**config.mk**
```make
export PLATFORM = ihp-sg13g2
export DESIGN_NAME = mult_acc_simd
export DESIGN_NICKNAME = d
export VERILOG_FILES = /design/src/rtl/mult_acc_simd.sv
export SDC_FILE = /design/constraint.sdc
export NUM_CORES = 2
export LEC_CHECK = 0
export ABC_AREA = 1
export BUFFER_PORTS_ARGS = -buffer_cell sg13g2_buf_1
export CAP_MARGIN = 10
export CORE_AREA = 25 25 378 381
export CTS_CLUSTER_DIAMETER = 40
export DETAILED_ROUTE_END_ITERATION = 7
export DIE_AREA = 0 0 403 406
export PLACE_DENSITY = 0.74
export SKIP_LAST_GASP = 1
export SLEW_MARGIN = 10
export SYNTH_ARGS = -nofsm -noshare
export SYNTH_HDL_FRONTEND = slang
export SYNTH_SLANG_ARGS = --single-unit
export TNS_END_PERCENT = 100
```
**constraint.sdc**
```tcl
create_clock -name clk -period 2 [get_ports clk]
set_input_delay 0.2 -clock clk [delete_from_list [all_inputs] [get_ports clk]]
set_output_delay 0.2 -clock clk [all_outputs]
set_load 0.05 [all_outputs]
```
**src/rtl/mult_acc_simd.sv**
```systemverilog
// rtl/mult_acc_simd.sv - per-lane SIMD product accumulator with valid/ready output (optional ACC_SAT_EN saturation)
module mult_acc_simd #(
    parameter int PICTURE_NUM = 8,
    parameter int WIDTH_IN    = 20,
    parameter int WIDTH_ACC   = 32,
    parameter int LEN_W       = 12
) (
    input  logic                             clk,
    input  logic                             rst_n,
    input  logic                             start,
    input  logic [LEN_W-1:0]                 acc_len,
    input  logic                             in_valid,
    output logic                             in_ready,
    input  logic [PICTURE_NUM*WIDTH_IN-1:0]  data_in,
    output logic                             out_valid,
    input  logic                             out_ready,
    output logic [PICTURE_NUM*WIDTH_ACC-1:0] data_out,
    output logic                             busy,
    output logic                             ovf
);

    localparam logic [1:0] S_IDLE = 2'd0;
    localparam logic [1:0] S_ACC  = 2'd1;
    localparam logic [1:0] S_DONE = 2'd2;

    logic [1:0]                       state_q, state_d;
    logic [LEN_W-1:0]                 len_q, len_d;
    logic [LEN_W-1:0]                 cnt_q, cnt_d;
    logic [LEN_W-1:0]                 cnt_inc;
    logic [PICTURE_NUM*WIDTH_ACC-1:0] acc_q, acc_d;
    logic [PICTURE_NUM*WIDTH_ACC-1:0] dout_q, dout_d;
    logic                             out_valid_q, out_valid_d;
    logic [PICTURE_NUM*WIDTH_ACC-1:0] sum_w;
    logic [PICTURE_NUM-1:0]           clamp_w;
    logic signed [WIDTH_ACC-1:0]      lane_a, lane_x, lane_s;

    // Per-lane sign-extended add; the optional clamp replaces the wrapped result on signed overflow
    always_comb begin
        sum_w   = '0;
        clamp_w = '0;
        lane_a  = '0;
        lane_x  = '0;
        lane_s  = '0;
        for (int i = 0; i < PICTURE_NUM; i++) begin
            lane_a = acc_q[i*WIDTH_ACC +: WIDTH_ACC];
            lane_x = WIDTH_ACC'($signed(data_in[i*WIDTH_IN +: WIDTH_IN]));
            lane_s = lane_a + lane_x;
`ifdef ACC_SAT_EN
            if ((lane_a[WIDTH_ACC-1] == lane_x[WIDTH_ACC-1]) &&
                (lane_s[WIDTH_ACC-1] != lane_a[WIDTH_ACC-1])) begin
                clamp_w[i] = 1'b1;
                lane_s     = lane_a[WIDTH_ACC-1] ? {1'b1, {(WIDTH_ACC-1){1'b0}}}
                                                 : {1'b0, {(WIDTH_ACC-1){1'b1}}};
            end
`endif
            sum_w[i*WIDTH_ACC +: WIDTH_ACC] = lane_s;
        end
    end

    assign cnt_inc = cnt_q + LEN_W'(1);

    // Job sequencing: latch length on start, accumulate beats, park the result until handed off
    always_comb begin
        state_d     = state_q;
        len_d       = len_q;
        cnt_d       = cnt_q;
        acc_d       = acc_q;
        dout_d      = dout_q;
        out_valid_d = out_valid_q;
        case (state_q)
            S_IDLE: begin
                if (start && (acc_len != '0)) begin
                    len_d   = acc_len;
                    cnt_d   = '0;
                    acc_d   = '0;
                    state_d = S_ACC;
                end
            end
            S_ACC: begin
                if (in_valid) begin
                    acc_d = sum_w;
                    cnt_d = cnt_inc;
                    if (cnt_inc == len_q) begin
                        dout_d      = sum_w;
                        out_valid_d = 1'b1;
                        state_d     = S_DONE;
                    end
                end
            end
            S_DONE: begin
                if (out_ready) begin
                    out_valid_d = 1'b0;
                    state_d     = S_IDLE;
                end
            end
            default: state_d = S_IDLE;
        endcase
    end

    // State registers with synchronous active-low reset
    always_ff @(posedge clk) begin
        if (!rst_n) begin
            state_q     <= S_IDLE;
            len_q       <= '0;
            cnt_q       <= '0;
            acc_q       <= '0;
            dout_q      <= '0;
            out_valid_q <= 1'b0;
        end else begin
            state_q     <= state_d;
            len_q       <= len_d;
            cnt_q       <= cnt_d;
            acc_q       <= acc_d;
            dout_q      <= dout_d;
            out_valid_q <= out_valid_d;
        end
    end

`ifdef ACC_SAT_EN
    logic ovf_q, ovf_d;

    // Sticky clamp flag, cleared by an accepted start
    always_comb begin
        ovf_d = ovf_q;
        if ((state_q == S_IDLE) && start && (acc_len != '0)) begin
            ovf_d = 1'b0;
        end else if ((state_q == S_ACC) && in_valid) begin
            ovf_d = ovf_q | (|clamp_w);
        end
    end

    // Clamp flag register
    always_ff @(posedge clk) begin
        if (!rst_n) begin
            ovf_q <= 1'b0;
        end else begin
            ovf_q <= ovf_d;
        end
    end

    assign ovf = ovf_q;
`else
    assign ovf = 1'b0;
`endif

    assign in_ready  = (state_q == S_ACC);
    assign busy      = (state_q != S_IDLE);
    assign out_valid = out_valid_q;
    assign data_out  = dout_q;

endmodule
```
=== After elaboration in Yosys (flattened, before gate mapping) ===
Cells that the tools add are included.

* Add/sub/neg operators: 9
* Eq/ne operators: 7
* Muxes and demuxes: 15
* Reduce and logical (&&, ||, !) cells: 11

{| class="wikitable"
|+ Operators with widths
! kind !! count
|-
| 256-bit 2-to-1 mux || 2
|-
| 256-bit case mux with 2 select lines || 1
|-
| 32-bit by 20-bit adder with 32-bit output || 8
|-
| 12-bit 2-to-1 mux || 2
|-
| 12-bit case mux with 2 select lines || 1
|-
| 12-bit by 1-bit adder with 12-bit output, second input constant || 1
|-
| 12-bit == test || 1
|-
| 12-bit nonzero test || 1
|-
| 2-bit 2-to-1 mux || 4
|-
| 4-bit AND reduction || 2
|-
| 2-bit inequality test, second input constant || 3
|-
| 2-bit case mux with 3 select lines || 1
|-
| 3-bit AND reduction || 2
|-
| 2-bit nonzero test || 3
|-
| 1-bit 2-to-1 mux || 3
|-
| 2-bit by 1-bit == test with 1-bit output, second input constant || 1
|-
| 2-bit == test, second input constant || 1
|-
| 2-bit logical NOT || 1
|-
| 2-bit by 1-bit inequality test with 1-bit output, second input constant || 1
|-
| 1-bit case mux with 2 select lines || 1
|-
| 2-bit AND reduction || 1
|-
| 1-bit logical AND || 1
|}

* Register bits: 539
* Input port bits: 177
* Output and inout port bits: 260
* Word-level logic and storage cells: 48

=== Depth between registers and ports, before layout ===
* Word-level depth: 5
* Depth in mapped cells: 32
* Mapped depth without buffers: 32

=== Worst setup path after synthesis ===
Ideal clock, no wire load.

* Kind: reg-to-reg
* Start: reg cnt_q[0]
* End: reg dout_q[252], in the netlist data_out[252]
* Arrival: 2.005 ns
* Path slack: -0.128 ns
* Cell stages (with the launch flop): 24
* Path buffers: 5
* Period minus slack after synthesis: 2.128 ns
* Path through: dfrbpq_1 -> buf_8 -> inv_2 -> nor3_2 -> inv_1 -> nor2_1 -> inv_1 -> nor2_2 -> inv_1 -> nor3_1 -> inv_1 -> nor2_1 -> inv_2 -> nor3_1 -> nand2_2 -> xnor2_1 -> xnor2_1 -> nand4_1 -> nor2_1 -> buf_4 -> buf_8 -> buf_8 -> buf_4 -> a21oi_1

* Longest elaborated chain between the ends: 3

{| class="wikitable"
|+ Ends and longest elaborated chain
! item !! RTL line !! text
|-
| from (decl) || 28 || <nowiki>logic [LEN_W-1:0] cnt_q, cnt_d;</nowiki>
|-
| from (signal assigned) || 112 || <nowiki>cnt_q <= cnt_d;</nowiki>
|-
| 12-bit by 1-bit adder with 12-bit output || 60 || <nowiki>assign cnt_inc = cnt_q + LEN_W'(1);</nowiki>
|-
| 12-bit == test || 83 || <nowiki>if (cnt_inc == len_q) begin</nowiki>
|-
| 3-bit AND reduction (no line) || -- ||
|-
| to (signal assigned) || 114 || <nowiki>dout_q <= dout_d;</nowiki>
|-
| to (decl) || 31 || <nowiki>logic [PICTURE_NUM*WIDTH_ACC-1:0] dout_q, dout_d;</nowiki>
|}

Every way passes these cells.
A chain may end at the register's enable or synchronous reset.

=== Worst setup path after layout ===
* Start: reg cnt_q[1]
* End: reg dout_q[205], in the netlist data_out[205]

Same word-level chain as after synthesis.

==> results by group <==
Status
  • Status: finished with violations
  • Failing checks: max-fanout violations, negative setup slack

Clock network
  • Bufs on Longest Clock Path: 4
  • Clock Pin Slew Worst Setup and Hold Paths: 0.02 ns
  • CTS buffer count: 169
  • CTS tree: done
  • CTS Sinks: 539
  • H-tree Lvls: 5
  • CTS root buf: buf_16
  • Worst skew pair latency: 0.40 ns

STA
  • Slew Viols, Final: 0
  • Max_slew headroom: 85.5%
  • Max-fanout violation count: 1
  • PnR worst setup slack: -0.479 ns
  • Hold slack: 0.0813 ns
  • Fin. Hold Viols: 0
  • RSZ-0062 raised after global routing: yes
  • Setup Skew: 0.0133 ns
  • Fmax: 403 MHz
  • Crit share post-route: 124%
  • Worst Tran Pin Value: 0.364 ns
  • Final setup fails: 364
  • Min Tclk post-route: 2.48 ns

Routing
  • First drt pass iteration count: 5
  • Routed length per instance: 24.7 um
  • Drt total wl: 157 mm
  • DR vias: 34478
  • DRC violations left: 0
  • DR iter-0 viols: 2275
  • Via density: 5.44
  • Antenna-violating nets left: 0

Layout
  • Share of layout cells above drive strength 1: 13.6%
  • Total inserted antenna cells: 0
  • Nets: 6436
  • Fillcell total: 5555
  • Leading cell type in the layout, fill and taps excluded: buf_1
  • Area growth syn-to-layout: 40.0%
  • Most frequent cells in the layout: buf_1 (1157), nand2_1 (851), tiehi (539)

Setup path
  • Worst setup path category: register to register
  • Worst Path Arrival: 2.74 ns
  • CP Max Fanout: 8
  • CP Launch Type: register
  • RR Endpoint: data_out[205]$_SDFFE_PN0P_
  • R2r startpoint: cnt_q[1]$_SDFFE_PN0P_
  • CP required: 2.26 ns
  • R2R Setup Slk: -0.48 ns
  • Crit. End Element: register
  • R2R cell count: 24

Synth
  • Synth top area cells: dfrbpq_1 (43%), nand2_1 (11%), a21oi_1 (8.6%), o21ai_1 (6.1%), xnor2_1 (4.6%)
  • Largest area contributor in the synthesized netlist: dfrbpq_1
  • Flop and latch count out of synthesis: 539
  • Syn Inst Count: 4503
  • Netlist cell types: 35
  • Synth warn: 1
  • Seq/Total Area, Yosys: 42.7%
  • Avg Synthesized Cell Area: 13.7 um^2
  • Post-Syn Area: 61900 um^2
  • Share of the synthesized area in the top cell type: 42.7%

Power and ir drop
  • Combinational share of power: 9.6%
  • Switch Pwr: 0.00742 W
  • Net Sw Frac: 19.7%
  • Leak: 3090 nW
  • Cell Int Power: 0.0301 W
  • Maximum vdd ir drop: 12.6 mV
  • Pwr Density: 434 nW/um^2
  • Clock power frac: 49.9%
  • Flop pwr share: 40.6%

GRT
  • GRT Overall Usage: 12.1%
  • GR Layer Usage Metal3: 17.8%
  • Metal4 usage: 0.659%
  • Initial antenna violation count: 0
  • Number of global-route vias before repair: 33769
  • Global-route track usage on Metal2: 31.0%
  • Grt peak-use layer: Metal2
  • First-pass GRT wire length: 236 mm
  • Grt total ovfl: 0
  • Largest net degree at the start of global routing: 17

Worst hold path
  • HP Start: acc_len[7]
  • Hold Path Class: primary input to register
  • Hold path cells: 3
  • Worst hold endpoint: len_q[7]$_SDFFE_PN0P_

Floorplan
  • Full die area: 164000 um^2
  • Die Height: 406 um
  • N_taps: 0
  • Die span in x: 403 um
  • Initial Utilization: 49.9%
  • Floorplan row count: 93
  • Core footprint: 124000 um^2
  • I/O pins: 437

Placement
  • Dpl ws: -0.489 ns
  • PortBufs: 435
  • Routability Congestion: 0.562
  • Detailed Place HPWL: 113 mm

Run
  • Max_cap viols: 0
-- kinds of logic after synthesis --
kind of cell	after synthesis	share of synthesized area [%]
xor gates and xnor gates	360	8.45
other	2	0.0235
DFF	539	42.7
AOI/OAI and AO/OA	1040	15.5
buffers and inverters	763	10.1
and+or+nand+nor	1799	23.2
-- flip-flops by register name, summed over array words and instances, names as in the netlist --
register	flops
cnt_q	12
acc_q	256
data_out	256
out_valid	1
len_q	12
state_q	2
-- how the worst max path moves through the flow --
| stage | start | to | slack (ns) | cells past startpoint |
|---|---|---|---|---|
| after floorplan | cnt_q[0]$_SDFFE_PN0P_ | data_out[122]$_SDFFE_PN0P_ | -0.07 | 23 |
| after global placement | data_in[120] | acc_q[220]$_SDFFE_PN0P_ | -0.47 | 34 |
| after detailed placement | data_in[120] | acc_q[222]$_SDFFE_PN0P_ | -0.49 | 34 |
| after CTS | acc_q[192]$_SDFFE_PN0P_ | acc_q[222]$_SDFFE_PN0P_ | -0.34 | 32 |
| after global routing | cnt_q[1]$_SDFFE_PN0P_ | data_out[205]$_SDFFE_PN0P_ | -0.65 | 24 |
| final | cnt_q[1]$_SDFFE_PN0P_ | data_out[205]$_SDFFE_PN0P_ | -0.48 | 24 |
-- per-layer routing --
layer   up-vias  wire, um
Metal5        -       115
Metal4       16      8300
Metal3     1204     63200
Metal2    15499     85200
Metal1    17759         -
-- cell type report --
type / instances / area, um^2 / share of cell area, %
clock buffers: 194 / 8500 / 9.82
clock inverters: 61 / 415 / 0.480
inverters: 427 / 2400 / 2.77
multi-input cells: 3199 / 30400 / 35.1
flip-flops and latches: 539 / 26400 / 30.5
tie cells: 540 / 3920 / 4.53
repair buffers: 1383 / 14600 / 16.8
-- per-stage QoR --
stage | setup TNS (ns) | utilization, % | power (W) | cells | cell area, um^2
after floorplan | -8.55 | - | 0.0176 | 5041 | 67400
after global placement | -83.90 | 58.7 | 0.0185 | 5890 | 72700
after detailed placement | -108.48 | 58.7 | 0.0186 | 5891 | 72700
after CTS | -71.72 | 69.3 | 0.0374 | 6336 | 85900
after global routing | -188.67 | 69.9 | 0.0386 | 6343 | 86600
final | -112.51 | 69.9 | 0.0376 | 6343 | 86600
-- synthesized netlist by cell type --
master / count
nor3_1: 31
xor2_1: 164
or2_1: 69
inv_2: 9
nor4_1: 5
a21oi_1: 589
buf_2: 24
nand2_1: 939
buf_8: 64
a21oi_2: 9
xnor2_1: 196
buf_1: 222
nand3b_1: 3
tielo: 1
nand2b_1: 114
nand2_2: 105
dfrbpq_1: 539
nor2_2: 2
nor2b_2: 1
a21o_1: 13
tiehi: 1
and2_1: 14
a221oi_1: 7
o21ai_1: 415
nand2b_2: 12
nand4_1: 5
or2_2: 12
nand3_1: 121
buf_16: 7
a22oi_1: 7
nor3_2: 1
nor2_1: 320
nor2b_1: 45
inv_1: 418
buf_4: 19
-- critical path, cell delays in order, from the launching register on --
cell and delay, ns:
dfrbpq_2 0.19, inv_2 0.03, nor3_2 0.12, inv_2 0.06
nor2_2 0.08, inv_2 0.04, nor2_2 0.07, inv_2 0.04
nor3_2 0.10, inv_2 0.05, nor2_2 0.07, buf_2 0.09
inv_4 0.03, nor3_2 0.10, nand2_2 0.08, xnor2_1 0.13
xnor2_1 0.13, nand4_1 0.15, nor2_2 0.15, buf_8 0.12
buf_16 0.09, buf_16 0.10, buf_8 0.07, o21ai_1 0.12
a21oi_2 0.13
-- timing repair --
item                                   4_1_cts  5_1_grt
setup endpoints to repair                  360      398
gates resized for setup                    258       86
hold buffers                                 5        4
setup buffers                              187       52
endpoints found under the hold margin        6        4
pin swaps                                   85       71
-- power groups by stage --
stage	clock network [W]	registers (W)	logic, W
global placement	0	0.0153	0.00323
global route	0.0193	0.0153	0.00398
CTS	0.0187	0.0152	0.00349
floorplan	0	0.0153	0.00230
finish	0.0187	0.0152	0.00359
detailed placement	0	0.0153	0.00329
(Power assumes the default switching activity.)
